$ cat src/rtl/usb_event_annunciator_pkg.sv
// Shared types and constants for the USB event annunciator and its record FIFO.
package usb_event_annunciator_pkg;

   localparam int EP_W  = 4;
   localparam int REC_W = 8;

   typedef enum logic [1:0] {
      ST_IDLE = 2'd0,
      ST_IN   = 2'd1,
      ST_OUT  = 2'd2,
      ST_SKIP = 2'd3
   } ann_state_t;

   function automatic logic ep_match(input logic [EP_W-1:0] ep, input int num);
      return ep == EP_W'(num);
   endfunction

endpackage

$ cat src/rtl/usb_annunciator_fifo.sv
// Record ring with separate read and commit pointers so an un-ACKed IN packet can be replayed.
module usb_annunciator_fifo
   import usb_event_annunciator_pkg::*;
#(
   parameter int DEPTH = 32
) (
   input  logic                    clk,
   input  logic                    rst,
   input  logic                    clr,
   input  logic                    push,
   input  logic [REC_W-1:0]        wdata,
   input  logic                    pop,
   input  logic                    commit,
   input  logic                    rewind,
   output logic [REC_W-1:0]        rdata,
   output logic                    full,
   output logic                    empty,
   output logic [$clog2(DEPTH):0]  level
);

   localparam int AW = $clog2(DEPTH);

   logic [AW:0]        wr_ptr;
   logic [AW:0]        rd_ptr;
   logic [AW:0]        cmt_ptr;
   logic [REC_W-1:0]   mem [DEPTH];

   // The caller only pushes when not full; full counts uncommitted bytes too.
   always_ff @(posedge clk or posedge rst) begin
      if (rst) begin
         wr_ptr  <= '0;
         rd_ptr  <= '0;
         cmt_ptr <= '0;
      end else if (clr) begin
         wr_ptr  <= '0;
         rd_ptr  <= '0;
         cmt_ptr <= '0;
      end else begin
         if (push) wr_ptr <= wr_ptr + 1'b1;
         if (rewind) rd_ptr <= cmt_ptr;
         else if (pop) rd_ptr <= rd_ptr + 1'b1;
         if (commit) cmt_ptr <= rd_ptr;
      end
   end

   always_ff @(posedge clk) begin
      if (push) mem[wr_ptr[AW-1:0]] <= wdata;
   end

   assign rdata = mem[rd_ptr[AW-1:0]];
   assign level = wr_ptr - cmt_ptr;
   assign full  = (level == (AW + 1)'(DEPTH));
   assign empty = (rd_ptr == wr_ptr);

endmodule

$ cat src/rtl/usb_event_annunciator.sv
// Multi-channel event annunciator: queues {channel, count} records and serves them on one IN endpoint,
// with the channel enable mask written by OUT transfers to the same endpoint.
module usb_event_annunciator
   import usb_event_annunciator_pkg::*;
#(
   parameter int NCH       = 4,
   parameter int DEPTH     = 32,
   parameter int MAXPKT    = 8,
   parameter int EP        = 1,
   parameter int BOTH_EDGE = 1
) (
   input  logic                    clk48,
   input  logic                    rst,
   input  logic [NCH-1:0]          inc,
   input  logic                    usb_rst,
   input  logic                    transaction_active,
   input  logic [EP_W-1:0]         endpoint,
   input  logic                    direction_in,
   input  logic                    setup,
   input  logic                    data_strobe,
   input  logic                    success,
   input  logic [7:0]              din,
   input  logic                    din_v,
   output logic [7:0]              dout,
   output logic                    dout_v,
   output logic [NCH-1:0]          lost,
   output logic [$clog2(DEPTH):0]  level,
   output ann_state_t              fsm_state
);

   localparam int CHW = $clog2(NCH);
   localparam int CW  = 8 - CHW;
   localparam int SW  = $clog2(MAXPKT + 1);

   logic [NCH-1:0]   sync1, sync2, sync3, edg, evt;
   logic [NCH-1:0]   pend, take, mask, new_mask;
   logic [CW-1:0]    cnt [NCH];
   logic [CHW-1:0]   sel;
   logic             sel_v, push, full, empty;
   logic [REC_W-1:0] rec, fifo_rdata;
   ann_state_t       state_q, state_d;
   logic             ok_q, pop, commit, rewind, dout_v_c, end_txn;
   logic [SW-1:0]    sent_q;
   logic             unused_din;

   assign unused_din = ^din;

   always_ff @(posedge clk48 or posedge rst) begin
      if (rst) begin
         sync1 <= '0;
         sync2 <= '0;
         sync3 <= '0;
      end else begin
         sync1 <= inc;
         sync2 <= sync1;
         sync3 <= sync2;
      end
   end

   assign edg = (BOTH_EDGE != 0) ? (sync2 ^ sync3) : (sync2 & ~sync3);
   assign evt = edg & mask;

   always_comb begin
      sel   = '0;
      sel_v = 1'b0;
      for (int i = NCH - 1; i >= 0; i--) begin
         if (pend[i]) begin
            sel   = CHW'(i);
            sel_v = 1'b1;
         end
      end
   end

   assign push = sel_v && !full;
   assign take = push ? (NCH'(1) << sel) : '0;
   assign rec  = {sel, cnt[sel]};

   // A new event on a channel being pushed this cycle is not a loss: the old record leaves now.
   always_ff @(posedge clk48 or posedge rst) begin
      if (rst) begin
         pend <= '0;
         lost <= '0;
         for (int i = 0; i < NCH; i++) cnt[i] <= '0;
      end else if (usb_rst) begin
         pend <= '0;
         lost <= '0;
         for (int i = 0; i < NCH; i++) cnt[i] <= '0;
      end else begin
         for (int i = 0; i < NCH; i++) begin
            if (evt[i]) begin
               cnt[i]  <= cnt[i] + CW'(1);
               pend[i] <= 1'b1;
               if (pend[i] && !take[i]) lost[i] <= 1'b1;
            end else if (take[i]) begin
               pend[i] <= 1'b0;
            end
         end
      end
   end

   usb_annunciator_fifo #(.DEPTH(DEPTH)) u_fifo (
      .clk    (clk48),
      .rst    (rst),
      .clr    (usb_rst),
      .push   (push),
      .wdata  (rec),
      .pop    (pop),
      .commit (commit),
      .rewind (rewind),
      .rdata  (fifo_rdata),
      .full   (full),
      .empty  (empty),
      .level  (level)
   );

   assign end_txn = (state_q != ST_IDLE) && !transaction_active;

   always_comb begin
      state_d  = state_q;
      dout_v_c = 1'b0;
      pop      = 1'b0;
      commit   = 1'b0;
      rewind   = 1'b0;
      case (state_q)
         ST_IDLE: begin
            if (transaction_active) begin
               if (ep_match(endpoint, EP) && !setup) state_d = direction_in ? ST_IN : ST_OUT;
               else state_d = ST_SKIP;
            end
         end
         ST_IN: begin
            if (!transaction_active) begin
               state_d = ST_IDLE;
               commit  = ok_q;
               rewind  = !ok_q;
            end else begin
               dout_v_c = !empty && (sent_q < SW'(MAXPKT));
               pop      = data_strobe && dout_v_c;
            end
         end
         default: begin
            if (!transaction_active) state_d = ST_IDLE;
         end
      endcase
   end

   // new_mask tracks mask while idle so an ACKed OUT without data leaves the mask as it was.
   always_ff @(posedge clk48 or posedge rst) begin
      if (rst) begin
         state_q  <= ST_IDLE;
         ok_q     <= 1'b0;
         sent_q   <= '0;
         mask     <= '1;
         new_mask <= '1;
      end else if (usb_rst) begin
         state_q  <= ST_IDLE;
         ok_q     <= 1'b0;
         sent_q   <= '0;
         mask     <= '1;
         new_mask <= '1;
      end else begin
         state_q <= state_d;
         if (state_q == ST_IDLE) new_mask <= mask;
         else if (state_q == ST_OUT && data_strobe && din_v) new_mask <= din[NCH-1:0];
         if (end_txn) begin
            ok_q   <= 1'b0;
            sent_q <= '0;
            if (state_q == ST_OUT && ok_q) mask <= new_mask;
         end else begin
            if (success && state_q != ST_IDLE) ok_q <= 1'b1;
            if (pop) sent_q <= sent_q + 1'b1;
         end
      end
   end

   assign dout_v    = dout_v_c;
   assign dout      = dout_v_c ? fifo_rdata : '0;
   assign fsm_state = state_q;

endmodule

$ cat config.mk
export PLATFORM = asap7
export DESIGN_NAME = usb_event_annunciator
export DESIGN_NICKNAME = d
export VERILOG_FILES = /design/src/rtl/usb_event_annunciator_pkg.sv /design/src/rtl/usb_annunciator_fifo.sv /design/src/rtl/usb_event_annunciator.sv
export SDC_FILE = /design/constraint.sdc
export NUM_CORES = 1
export LEC_CHECK = 0
export BUFFER_PORTS_ARGS = -buffer_cell BUFx2_ASAP7_75t_R
export CORE_MARGIN = 1
export CORE_UTILIZATION = 40
export CORNER = BC
export DETAILED_ROUTE_END_ITERATION = 12
export PLACE_DENSITY_LB_ADDON = 0.25
export SLEW_MARGIN = 15
export SYNTH_ARGS = -nofsm -noshare
export SYNTH_HDL_FRONTEND = slang
export SYNTH_HIERARCHICAL = 1
export SYNTH_MINIMUM_KEEP_SIZE = 0
export SYNTH_SLANG_ARGS = --single-unit
$ cat constraint.sdc
# times in ps, capacitances in fF
create_clock -name clk48 -period 400 [get_ports clk48]
set_input_delay 80 -clock clk48 [delete_from_list [all_inputs] [get_ports clk48]]
set_output_delay 80 -clock clk48 [all_outputs]
set_load 3 [all_outputs]
**After elaboration in Yosys (flattened, before gate mapping)**

Memory sizes are Yosys's and may differ from the RTL's.
Index checks and enable logic that the tools add are counted.

- Logic and storage cells: 166
- Flip-flop bits (word level): 77
- RAM bits: 256
- Input bits: 25
- Output and inout bits: 21
- Memories kept: 1

Memories:

| name | depth | width | read ports | clocked after memory_dff | write ports | RTL line | text |
|---|---|---|---|---|---|---|---|
| u_fifo.mem | 32 | 8 | 1 | 0 | 1 | usb_annunciator_fifo.sv:26 | `logic [REC_W-1:0] mem [DEPTH];` |

- Reduce and logical (&&, ||, !) cells: 50
- Order comparisons: 2
- Add/sub/neg operators: 8
- Shift operators: 1
- Bitwise operators: 3
- Eq/ne operators: 7
- Multiplexer cells: 71

Operator list:

| cell | number |
|---|---|
| two-way mux 6 bit | 13 |
| two-way mux 4 bit | 12 |
| adder 6 x 1 -> 6 bit, second input constant | 6 |
| two-way mux 1 bit | 33 |
| nonzero test 2 bit | 13 |
| two-way mux 24 bit | 1 |
| nonzero test 3 bit | 8 |
| two-way mux 2 bit | 10 |
| logical AND 1 bit | 13 |
| binary-select mux 6 bit (select 2 bit) | 1 |
| AND reduction 2 bit | 6 |
| logical NOT 1 bit | 9 |
| two-way mux 8 bit | 1 |
| equality test 6 bit | 1 |
| equality test 6 bit, second input constant | 1 |
| subtractor 6 bit | 1 |
| adder 4 x 1 -> 4 bit, second input constant | 1 |
| bitwise AND 4 bit | 1 |
| equality test 4 x 1 -> 1 bit, second input constant | 1 |
| < comparator 4 bit, second input constant | 1 |
| left shift 1 x 2 -> 4 bit, first input constant | 1 |
| XOR 4 bit | 1 |
| >= comparator 3 bit, second input constant | 1 |
| inequality test 3 x 2 -> 1 bit, second input constant | 1 |
| other kinds (5) | 5 |

**Depth between registers and ports, before layout**

Gate-level depths: netlist of run 1.

- Depth after elaboration: 11
- Gate-level depth with buffers: 17
- Gate-level depth less buffers: 15

**Hierarchy**

The synthesis of run 1 kept the hierarchy.

Modules (own cells, without submodules):

| module | instances | area each (um^2) | cells each |
|---|---|---|---|
| usb_annunciator_fifo | 1 | 196.480 | 1492 |
| usb_event_annunciator | 1 | 45.140 | 304 |

**Worst setup path before layout of run 1**

Ideal clock, no wire load.

- Path type: register -> register
- Start: reg u_fifo.wr_ptr[0]
- End: mem u_fifo.mem[10][0]
- Setup slack: 29.3 ps
- Stages on the path, launching flop included: 15
- Path buffers: 2
- Arrival time: 355.6 ps
- Setup time: 15.1 ps
- Cell sequence: DFFASRHQNx1 BUFx4f NAND2x1 FAx1 XNOR2x2 XNOR2x2 OR3x1 NOR2x1 AND3x1 AOI21x1 NAND2x1 NOR2x1 NAND2x1 BUFx2 OA21x2

- Word-level cells in the longest chain between the ends: 6

RTL lines:

| item | RTL line | text |
|---|---|---|
| from (decl) | usb_annunciator_fifo.sv:23 | `logic [AW:0] wr_ptr;` |
| from (signal assigned) | usb_annunciator_fifo.sv:39 | `if (push) wr_ptr <= wr_ptr + 1'b1;` |
| subtractor 6 bit | usb_annunciator_fifo.sv:51 | `assign level = wr_ptr - cmt_ptr;` |
| net level[2] | usb_event_annunciator.sv:27 | `output logic [$clog2(DEPTH):0] level,` |
| equality test 6 bit | usb_annunciator_fifo.sv:52 | `assign full = (level == (AW + 1)'(DEPTH));` |
| net full | usb_event_annunciator.sv:39 | `logic sel_v, push, full, empty;` |
| logical NOT 1 bit | usb_event_annunciator.sv:74 | `assign push = sel_v && !full;` |
| logical AND 1 bit | usb_event_annunciator.sv:74 |  |
| net push | usb_event_annunciator.sv:39 |  |
| two-way mux 1 bit | usb_annunciator_fifo.sv:47 | `if (push) mem[wr_ptr[AW-1:0]] <= wdata;` |
| two-way mux 1 bit (implied by the code) | usb_annunciator_fifo.sv:47 |  |
| to (decl) | usb_annunciator_fifo.sv:26 |  |

The timed path passes the listed nets, and every way through them passes these cells.

**Worst setup path after layout of run 1**

- Start: reg u_fifo.rd_ptr[1]
- End: out dout[0]

- Elaborated cells between the ends (all ways): 7
- Those cells by class: 1 x eq/ne; 3 x mux; 2 x reduce/logical; 1 x memory

RTL lines:

| item | RTL line | text |
|---|---|---|
| from (decl) | usb_annunciator_fifo.sv:24 | `logic [AW:0] rd_ptr;` |
| from (signal assigned) | usb_annunciator_fifo.sv:40 | `if (rewind) rd_ptr <= cmt_ptr;` |
| from (signal assigned) | usb_annunciator_fifo.sv:41 | `else if (pop) rd_ptr <= rd_ptr + 1'b1;` |
| memory (32 x 8 bit) | -- |  |
| net fifo_rdata[0] | usb_event_annunciator.sv:40 | `logic [REC_W-1:0] rec, fifo_rdata;` |
| two-way mux 8 bit | usb_event_annunciator.sv:177 | `assign dout = dout_v_c ? fifo_rdata : '0;` |
| to (decl) | usb_event_annunciator.sv:24 | `output logic [7:0] dout,` |

The timed path passes the listed nets, and every way through them passes these cells.

==> run summary, run 1 <==
Run status -> finished clean
Synthesized area per cell -> 0.1345 µm²
Root buffer cell -> BUFx8
Final Hold Fails -> 0
Kind of critical path -> flop to output pin
Post-synthesis instance area -> 241.6 µm²
CTS tree -> built
Async S/R FF share, synth -> 0.2312
Total GRT Usage -> 0.08287
Slowest CP cell -> DFFASRHQNx1
# rows -> 90
HPWL Detailed -> 3.245 mm
Slowest stage delay, CP -> 58 ps
Buf/Inv on CP -> 2
CTS Sinks -> 333
Global-route wire length before repair -> 7.588 mm
CP startpoint kind -> flop
Area growth syn-to-layout -> 6.390%
Worst Tran Pin Value -> 118.3 ps
P_leak -> 176.0 nW
Synth cell count leaders -> DFFHQNx1, AO21x1, NAND2x1, OA21x2, NOR2x1
Post-synthesis sequential area ratio -> 0.4298
Fin crit share -> 0.9766
Vias per cell -> 7.673
Xor/xnor share of the synthesized area -> 0.02263
Slew HR -> 0.6302
Via count -> 15692
Largest cells by area after synthesis -> DFFHQNx1, DFFASRHQNx1, AO21x1, NAND2x1, OA21x2
PortBufs -> 41
Largest net degree at the start of global routing -> 68
Max Clk Rate -> 2560 MHz
Core region area -> 595.7 µm²
Period minus WS final -> 390.6 ps
ANT nets after route -> 0
Wire length per cell -> 2.470 µm
Maximum vdd drop -> 4381 µV
Clock skew -> 7.033 ps
Setup TNS -> 0 ps
Clock H-tree levels -> 1
Die footprint -> 706.3 µm²
Routability Congestion -> 0.5617
Max-Cap Viols -> 0
Setup violators final -> 0
Syn Inst Count -> 1796
Initial Utilization -> 0.4056
Simple-gate share of the synthesized area -> 0.2373
# diodes -> 0
Clk buf depth -> 3
Distinct cell type count after synthesis -> 46
Cell accounting for the most synthesized area -> DFFHQNx1
Initial detailed-routing violation count -> 287
Crit-path leading delay family -> simple AND/OR/NAND/NOR gates
Count leader, synth -> DFFHQNx1
Routed WL -> 5.052 mm
Share of cells above drive strength 1 -> 0.3405
Overflow after GRT -> 0
Pins over their slew limit -> 0
HP Class -> input port to flop
Critical Path RT -> 320 ps
# DRC -> 0
Total CTS buffers -> 19
Reg clk slew, reported paths -> 14 ps
Combinational family with the most area after synthesis -> compound AO/OA/AOI/OAI gates
Clock Latency Late Sink -> 67 ps
Post-synth top area share -> 0.3090
Die H -> 26.58 µm
Adder-Cell Fraction of Synth Area -> 0.002474
RSZ-0062 raised after global routing -> yes
Post-synth top flop -> DFFHQNx1
Worst Path Arrival -> 311 ps
Final nets -> 1879
Die W -> 26.58 µm
Post-synthesis register bit count -> 333
Compound-Gate Fraction of Synth Area -> 0.2386
Number of global-route vias before repair -> 13894
Total power -> 2.975 mW
Drt first pass iters -> 4
Layout fillers -> 2881
Crit Path Max Fanout -> 18
CP Capture Type -> output pin
Ys Warns -> 33
Top-Level Pins -> 46
PwrDens -> 11570 mW/mm²
CP cell instances -> BUFx6f -> AND2x4 -> OA211x2 -> OR4x1 -> AND3x1 -> OR2x2 -> AND2x2 -> BUFx3
[cell usage in the layout (no fill, tap or decap), drive strengths merged]
cell type | Yosys | layout
DFFHQN | 256 | 256
OR4 | 28 | 28
OR2 | 45 | 45
AO22 | 1 | 1
FA | 1 | 1
TIEHI | 2 | 77
OA211 | 73 | 73
AO221 | 4 | 4
AO32 | 1 | 1
AOI211 | 21 | 21
AND3 | 50 | 50
NOR2 | 133 | 134
OA22 | 9 | 9
CKINVDC | 0 | 2
OR3 | 21 | 21
AO31 | 3 | 3
XNOR2 | 21 | 21
MAJ | 3 | 3
BUF | 139 | 124
AND2 | 127 | 127
OAI21 | 13 | 13
AND4 | 5 | 5
NAND2 | 220 | 220
DFFASRHQN | 77 | 77
AO21 | 250 | 250
OA21 | 168 | 168
AOI22 | 1 | 1
OR5 | 4 | 4
XOR2 | 13 | 13
AOI21 | 16 | 16
INV | 91 | 97
[metrics by stage]
| step | hold WS (ps) | std cells | util | setup WS (ps) | cell area [µm²] |
|---|---|---|---|---|---|
| finish | 10.86 | 2045 | 0.4315 | 9.365 | 257.1 |
| global route | 3.660 | 2045 | 0.4315 | -2.284 | 257.1 |
| CTS | 6.527 | 2033 | 0.4256 | 0.1810 | 253.5 |
| floorplan | 30.83 | 1871 | - | 29.31 | 244.9 |
| detailed placement | 31.06 | 1995 | 0.4111 | 17.07 | 244.9 |
| global placement | 30.99 | 1995 | 0.4111 | 19.69 | 244.9 |
[registers in the layout, summed over array words and instances (netlist names), 6 cells and up]
register / cells
cnt: 24
u_fifo/wr_ptr: 6
u_fifo/mem: 256
u_fifo/cmt_ptr: 6
u_fifo/rd_ptr: 6
[path summary, 6_finish.rpt]
check	start	to	slack (ps)	cells past startpoint
max	u_fifo/rd_ptr[1]	dout[0]	9	8
max reg2reg	u_fifo/cmt_ptr[0]	u_fifo/mem[18][5]	22	14
min reg2reg	sync1[3]	sync2[3]	31	1
min	inc[0]	sync1[0]	11	1
min in group asynchronous	rst	fsm_state[0]	35	2
max in group asynchronous	rst	cnt[17]	284	3
[report_power, final]
part	internal, mW	switching (mW)
Combinational	0.290	0.303
Sequential	1.35	0.0854
Clock	0.482	0.465
Total	2.12	0.853
[cell type report]
cell class	count	area, µm²	share of cell area
tap	180	5.249	0.02042
clock inverter	8	1.137	0.004424
tie	77	3.368	0.01310
timing repair buffer	99	10.59	0.04118
clock buffer	25	6.707	0.02609
inverter	91	4.330	0.01685
multi-input combinational	1232	121.8	0.4740
sequential	333	103.8	0.4039
[logic make-up after synthesis]
group                    count (synthesis)
AND/OR/NAND/NOR                        633
AO/OA/AOI/OAI                          560
XOR/XNOR                                34
adder cells (fa/ha/maj)                  4
buffers and inverters                  230
other                                    2
flip-flops                             333
[what timing repair did]
action,4_1_cts,5_1_grt
hold endpoints to repair,0,0
resized for setup,6,54
setup buffers,5,4
hold buffers,0,0
setup endpoints to repair,9,10
pin swaps,0,39
gates cloned,0,8
[layer usage]
| metal | GRT usage | up-vias | routed length (µm) |
|---|---|---|---|
| M7 | 0 | - | 0 |
| M3 | 0.1608 | 731 | 2330 |
| M1 | - | 6030 | - |
| M5 | 0.009042 | 0 | 53 |
| M2 | 0.2178 | 8893 | 2241 |
| M6 | 0 | 0 | 0 |
| M4 | 0.01607 | 38 | 425 |
Power figures use the tool's default switching activity.
==> run 2: changes to the inputs <==
Settings changed: CORE_UTILIZATION 40 to 25.
==> run 2 against run 1 <==
Combinational power up 4.4%; clock skew increased by 1.6 ps; highest routed layer unchanged; sequential power barely moved; largest cell class unchanged; fmax shrank 1.2%; flip-flop and latch count is the same; clock-buffer cell count is 2 higher; worst setup slack lost 4.6 ps; critical path depth rose by 2; design area increased by 2.8%; sequential share of layout area decreased by 1.1 points.
==> run summary, run 2 (synthesis results as in run 1) <==
Core region area -> 955.7 µm²
Die W -> 33.09 µm
Initial detailed-routing violation count -> 296
Final Hold Fails -> 0
Number of global-route vias before repair -> 14115
Period minus WS final -> 395.2 ps
Pins over their slew limit -> 0
P_leak -> 184.0 nW
Worst Tran Pin Value -> 197.8 ps
Root buffer cell -> BUFx8
Final nets -> 1909
PortBufs -> 41
CTS tree -> built
Run status -> finished clean
Max Clk Rate -> 2530 MHz
Multi-input gate area -> 121.5 µm²
Setup violators final -> 0
Share of cells above drive strength 1 -> 0.3509
Maximum vdd drop -> 5393 µV
Top-Level Pins -> 46
CTS Sinks -> 333
Routed WL -> 5.742 mm
# rows -> 114
Setup WS pre-CTS -> 5.605 ps
Clock H-tree levels -> 1
ANT nets after route -> 0
Layout fillers -> 4236
Most frequent cells in the layout -> DFFHQNx1, AO21x1, NAND2x1
CP cell instances -> BUFx3 -> BUFx12f -> AND2x4 -> BUFx6f -> OA211x2 -> OR4x1 -> AND3x1 -> OR2x2 -> AND2x2 -> BUFx2
Drt first pass iters -> 6
Kind of critical path -> flop to output pin
Wire length per cell -> 2.633 µm
Commonest non-fill, non-tap cell in the layout -> DFFHQNx1
PwrDens -> 11590 mW/mm²
HPWL Detailed -> 3.543 mm
Vias per cell -> 7.310
Worst Path Arrival -> 315 ps
Clock skew -> 8.650 ps
Overflow after GRT -> 0
Max FFs per register -> 256
Max-Cap Viols -> 0
Crit-path leading delay family -> simple AND/OR/NAND/NOR gates
Slowest stage delay, CP -> 51 ps
Total CTS buffers -> 19
Global-route wire length before repair -> 8.204 mm
Initial Utilization -> 0.2528
FF/Latch Area -> 103.8 µm²
Via count -> 15943
Slew HR -> 0.3819
# diodes -> 0
Total GRT Usage -> 0.05851
CP startpoint kind -> flop
Die footprint -> 0.001095 mm²
Final hold slack -> 7.387 ps
HP Class -> input port to flop
Clock Latency Late Sink -> 72 ps
Final WS setup -> 4.780 ps
Clk buf depth -> 3
Final Util -> 0.2766
Area growth syn-to-layout -> 9.401%
Reg clk slew, reported paths -> 14 ps
Total power -> 3.063 mW
Routability Congestion -> 0.5566
Largest net degree at the start of global routing -> 60
Critical Path RT -> 320 ps
Buf/Inv on CP -> 4
Fin crit share -> 0.9880
CP Capture Type -> output pin
Crit Path Max Fanout -> 8
Slowest CP cell -> DFFASRHQNx1
# DRC -> 0
RSZ-0062 raised after global routing -> yes
Die H -> 33.09 µm
[run 2: per-layer routing]
layer / up-vias / routed length [µm] / GRT usage
M5: 0 / 71 / 0.006481
M6: 0 / 0 / 0
M3: 635 / 2711 / 0.1167
M4: 46 / 364 / 0.009426
M7: - / 0 / 0
M2: 9169 / 2595 / 0.1509
M1: 6093 / - / -
[run 2: what timing repair did]
item / in CTS / in global routing
pin swaps: 2 / 19
setup endpoints to repair: 9 / 17
hold buffers: 2 / 0
resized for setup: 19 / 47
setup buffers: 8 / 19
cloned: 4 / 8
hold endpoints to repair: 2 / 0
[run 2: final cells by class]
class | instances | share of cell area
multi-input combinational | 1233 | 0.4597
tap | 286 | 0.03155
sequential | 333 | 0.3928
inverter | 91 | 0.01644
timing repair buffer | 128 | 0.05615
clock buffer | 27 | 0.02835
clock inverter | 6 | 0.002206
tie | 77 | 0.01274
[run 2: path summary, 6_finish.rpt]
check	start	endpoint	slack, ps	cells after the start
min in group asynchronous	rst	u_fifo/wr_ptr[5]	40	2
setup reg to reg	u_fifo/cmt_ptr[0]	u_fifo/mem[26][0]	19	13
setup / recovery	u_fifo/rd_ptr[1]	dout[1]	5	10
hold reg to reg	sync1[1]	sync2[1]	30	1
max in group asynchronous	rst	new_mask[0]	272	2
hold / removal	inc[2]	sync1[2]	7	1
[run 2: per-stage QoR]
step                cell area (µm²)  cells  setup TNS [ps]
floorplan                     244.9   1871               0
global placement              248.8   2108               0
detailed placement            248.8   2108               0
CTS                           259.3   2154               0
global route                  264.3   2181          -9.843
finish                        264.3   2181               0
[run 2: worst reg2reg max path, stage by stage (launching register included)]
cell	delay (ps)
DFFASRHQNx1	44
INVx1	14
NAND2x1	10
FAx1	26
XNOR2x2	28
XNOR2x2	26
OR3x1	22
NOR2x1	9
AND3x1	23
AOI21x1	19
NAND2x1	27
NOR2x1	41
NAND2x2	49
OA21x2	33
[run 2: power by group]
part / total (mW) / internal, mW / switching (mW)
Combinational: 0.619 / 0.299 / 0.319
Sequential: 1.44 / 1.35 / 0.0857
Clock: 1.01 / 0.541 / 0.469
Total: 3.06 / 2.19 / 0.874
==> run 3: changes to the inputs <==
Settings changed: ABC_AREA set to 1.
Clock period 400 ps to 435 ps, I/O delays scaled along.
==> run 3 against run 2 <==
Utilization is 0.96 points lower; total power down 3.2%; worst setup slack better by 6.6 ps; combinational power increased by 16%; critical endpoint is now dout[6].
==> run summary, run 3 <==
Run status -> finished clean
Syn Inst Count -> 2071
Post-synth top flop -> DFFHQNx1
Routed WL -> 5.883 mm
Number of global-route vias before repair -> 15307
Crit Path Max Fanout -> 50
Total GRT Usage -> 0.05859
Wire length per cell -> 2.414 µm
Count leader, synth -> NAND2x1
CP Capture Type -> output pin
Global-route wire length before repair -> 8.839 mm
Kind of critical path -> flop to output pin
Die W -> 34.65 µm
Overflow after GRT -> 0
Drt first pass iters -> 3
HP Class -> input port to flop
Clock H-tree levels -> 1
Critical Path RT -> 348 ps
Area growth syn-to-layout -> 5.858%
Final hold slack -> 14.36 ps
Reg clk slew, reported paths -> 14 ps
Die H -> 34.65 µm
Setup violators final -> 0
RSZ-0062 raised after global routing -> no
Ys Warns -> 33
Pins over their slew limit -> 0
Post-synth top area share -> 0.2801
Period minus WS final -> 423.6 ps
Distinct cell type count after synthesis -> 42
# DRC -> 0
CTS tree -> built
Fin crit share -> 0.9738
CTS Sinks -> 333
Max Clk Rate -> 2361 MHz
Root buffer cell -> BUFx8
Max FFs per register -> 256
Synth cell count leaders -> NAND2x1, NOR2x1, DFFHQNx1, INVx1, OA21x2
Synthesized area per cell -> 0.1287 µm²
Worst Path Arrival -> 337 ps
PortBufs -> 41
Share of cells above drive strength 1 -> 0.2285
Largest cells by area after synthesis -> DFFHQNx1, DFFASRHQNx1, NAND2x1, NOR2x1, OAI21x1
Largest net degree at the start of global routing -> 60
Routability Congestion -> 0.5496
Total CTS buffers -> 20
Maximum vdd drop -> 4149 µV
Clock Latency Late Sink -> 72 ps
Clk buf depth -> 3
Clock skew -> 9.005 ps
PwrDens -> 10510 mW/mm²
# diodes -> 0
Slew HR -> 0.3514
Via count -> 16757
HPWL Detailed -> 3.886 mm
ANT nets after route -> 0
Commonest non-fill, non-tap cell in the layout -> NAND2x1
Initial Utilization -> 0.2522
Worst Tran Pin Value -> 207.6 ps
Cell accounting for the most synthesized area -> DFFHQNx1
P_leak -> 176.3 nW
Most frequent cells in the layout -> NAND2x1, NOR2x1, DFFHQNx1
Max-Cap Viols -> 0
Setup TNS -> 0 ps
Core region area -> 0.001057 mm²
Vias per cell -> 6.876
Async S/R FF share, synth -> 0.2312
Die footprint -> 0.001201 mm²
Final nets -> 2148
Post-synthesis instance area -> 266.6 µm²
Top-Level Pins -> 46
CP startpoint kind -> flop
Initial detailed-routing violation count -> 251
# rows -> 120
Post-synthesis register bit count -> 333
Post-synthesis sequential area ratio -> 0.3896
Final Hold Fails -> 0
Layout fillers -> 4690
[run 3: cell count changes after synthesis, sizes merged, moves of 11 or more]
| cell | change |
|---|---|
| AO21 | -82 |
| OR4 | -27 |
| OA211 | -71 |
| NAND2 | +114 |
| OR3 | -21 |
| BUF | -11 |
| AND2 | -23 |
| AOI21 | +73 |
| NOR2 | +132 |
| AND3 | -22 |
| XNOR2 | -17 |
| OR2 | -45 |
| INV | +132 |
| OAI21 | +139 |
[run 3: path summary, 6_finish.rpt]
check / from / end / slack, ps / depth (start not counted)
max: u_fifo/rd_ptr[0] / dout[6] / 11 / 10
min: inc[0] / sync1[0] / 14 / 1
max reg2reg: u_fifo/wr_ptr[3] / u_fifo/mem[9][6] / 52 / 14
min reg2reg: sync1[3] / sync2[3] / 31 / 1
max in group asynchronous: rst / new_mask[3] / 282 / 2
min in group asynchronous: rst / u_fifo/rd_ptr[3] / 49 / 2
[run 3: logic make-up after synthesis]
| family | share of synthesized area |
|---|---|
| buf+inv | 0.08752 |
| compound gates | 0.2500 |
| xor+xnor | 0.008424 |
| flops | 0.3896 |
| simple gates | 0.2634 |
| other cells | 0.0003282 |
| fa+ha+maj | 0.0007658 |
[run 3: final cells by class]
cell class / instances / area [µm²] / share of cell area
clock inverter: 7 / 0.8748 / 0.003100
tap: 301 / 8.777 / 0.03111
inverter: 223 / 10.31 / 0.03653
tie: 77 / 3.368 / 0.01194
multi-input combinational: 1385 / 139.3 / 0.4937
sequential: 333 / 103.8 / 0.3680
clock buffer: 29 / 8.136 / 0.02883
timing repair buffer: 82 / 7.567 / 0.02682
[run 3: power by group]
| group | switching [mW] | total, mW | internal [mW] |
|---|---|---|---|
| combinational | 0.440 | 0.717 | 0.277 |
| sequential | 0.0613 | 1.26 | 1.20 |
| clock | 0.451 | 0.989 | 0.538 |
[run 3: repair_timing]
action / CTS / global route
setup buffers: 3 / 3
setup endpoints to repair: 8 / 8
gates resized for setup: 0 / 1
hold buffers: 0 / 0
[run 3: critical path, cell delays in order, from the launching register on]
cell and delay, ps:
DFFASRHQNx1 43, BUFx6f 20, BUFx24 24, NAND2x1 30, AOI21x1 14, OAI21x1 14
AOI21x1 13, OAI21x1 22, NAND2x1 13, AND2x2 17, BUFx2 16
[run 3: metrics by stage]
| step | setup WS, ps | cells | cell area (µm²) | util | total power, mW |
|---|---|---|---|---|---|
| after CTS | 3.450 | 2434 | 281.9 | 0.2667 | 2.988 |
| after global routing | 4.679 | 2437 | 282.2 | 0.2670 | 3.051 |
| after global placement | 57.84 | 2395 | 272.5 | 0.2579 | 2.012 |
| final | 11.39 | 2437 | 282.2 | 0.2670 | 2.966 |
| after detailed placement | 55.82 | 2395 | 272.5 | 0.2579 | 2.017 |
| after floorplan | 102.4 | 2146 | 269.8 | - | 1.932 |
[run 3: layer usage]
metal	global-route usage	routed length, µm	up-vias
M1	-	-	6606
M2	0.1373	2477	9532
M3	0.1290	3039	531
M4	0.007513	259	88
M5	0.007998	106	0
M6	0	0	0
M7	0	0	-
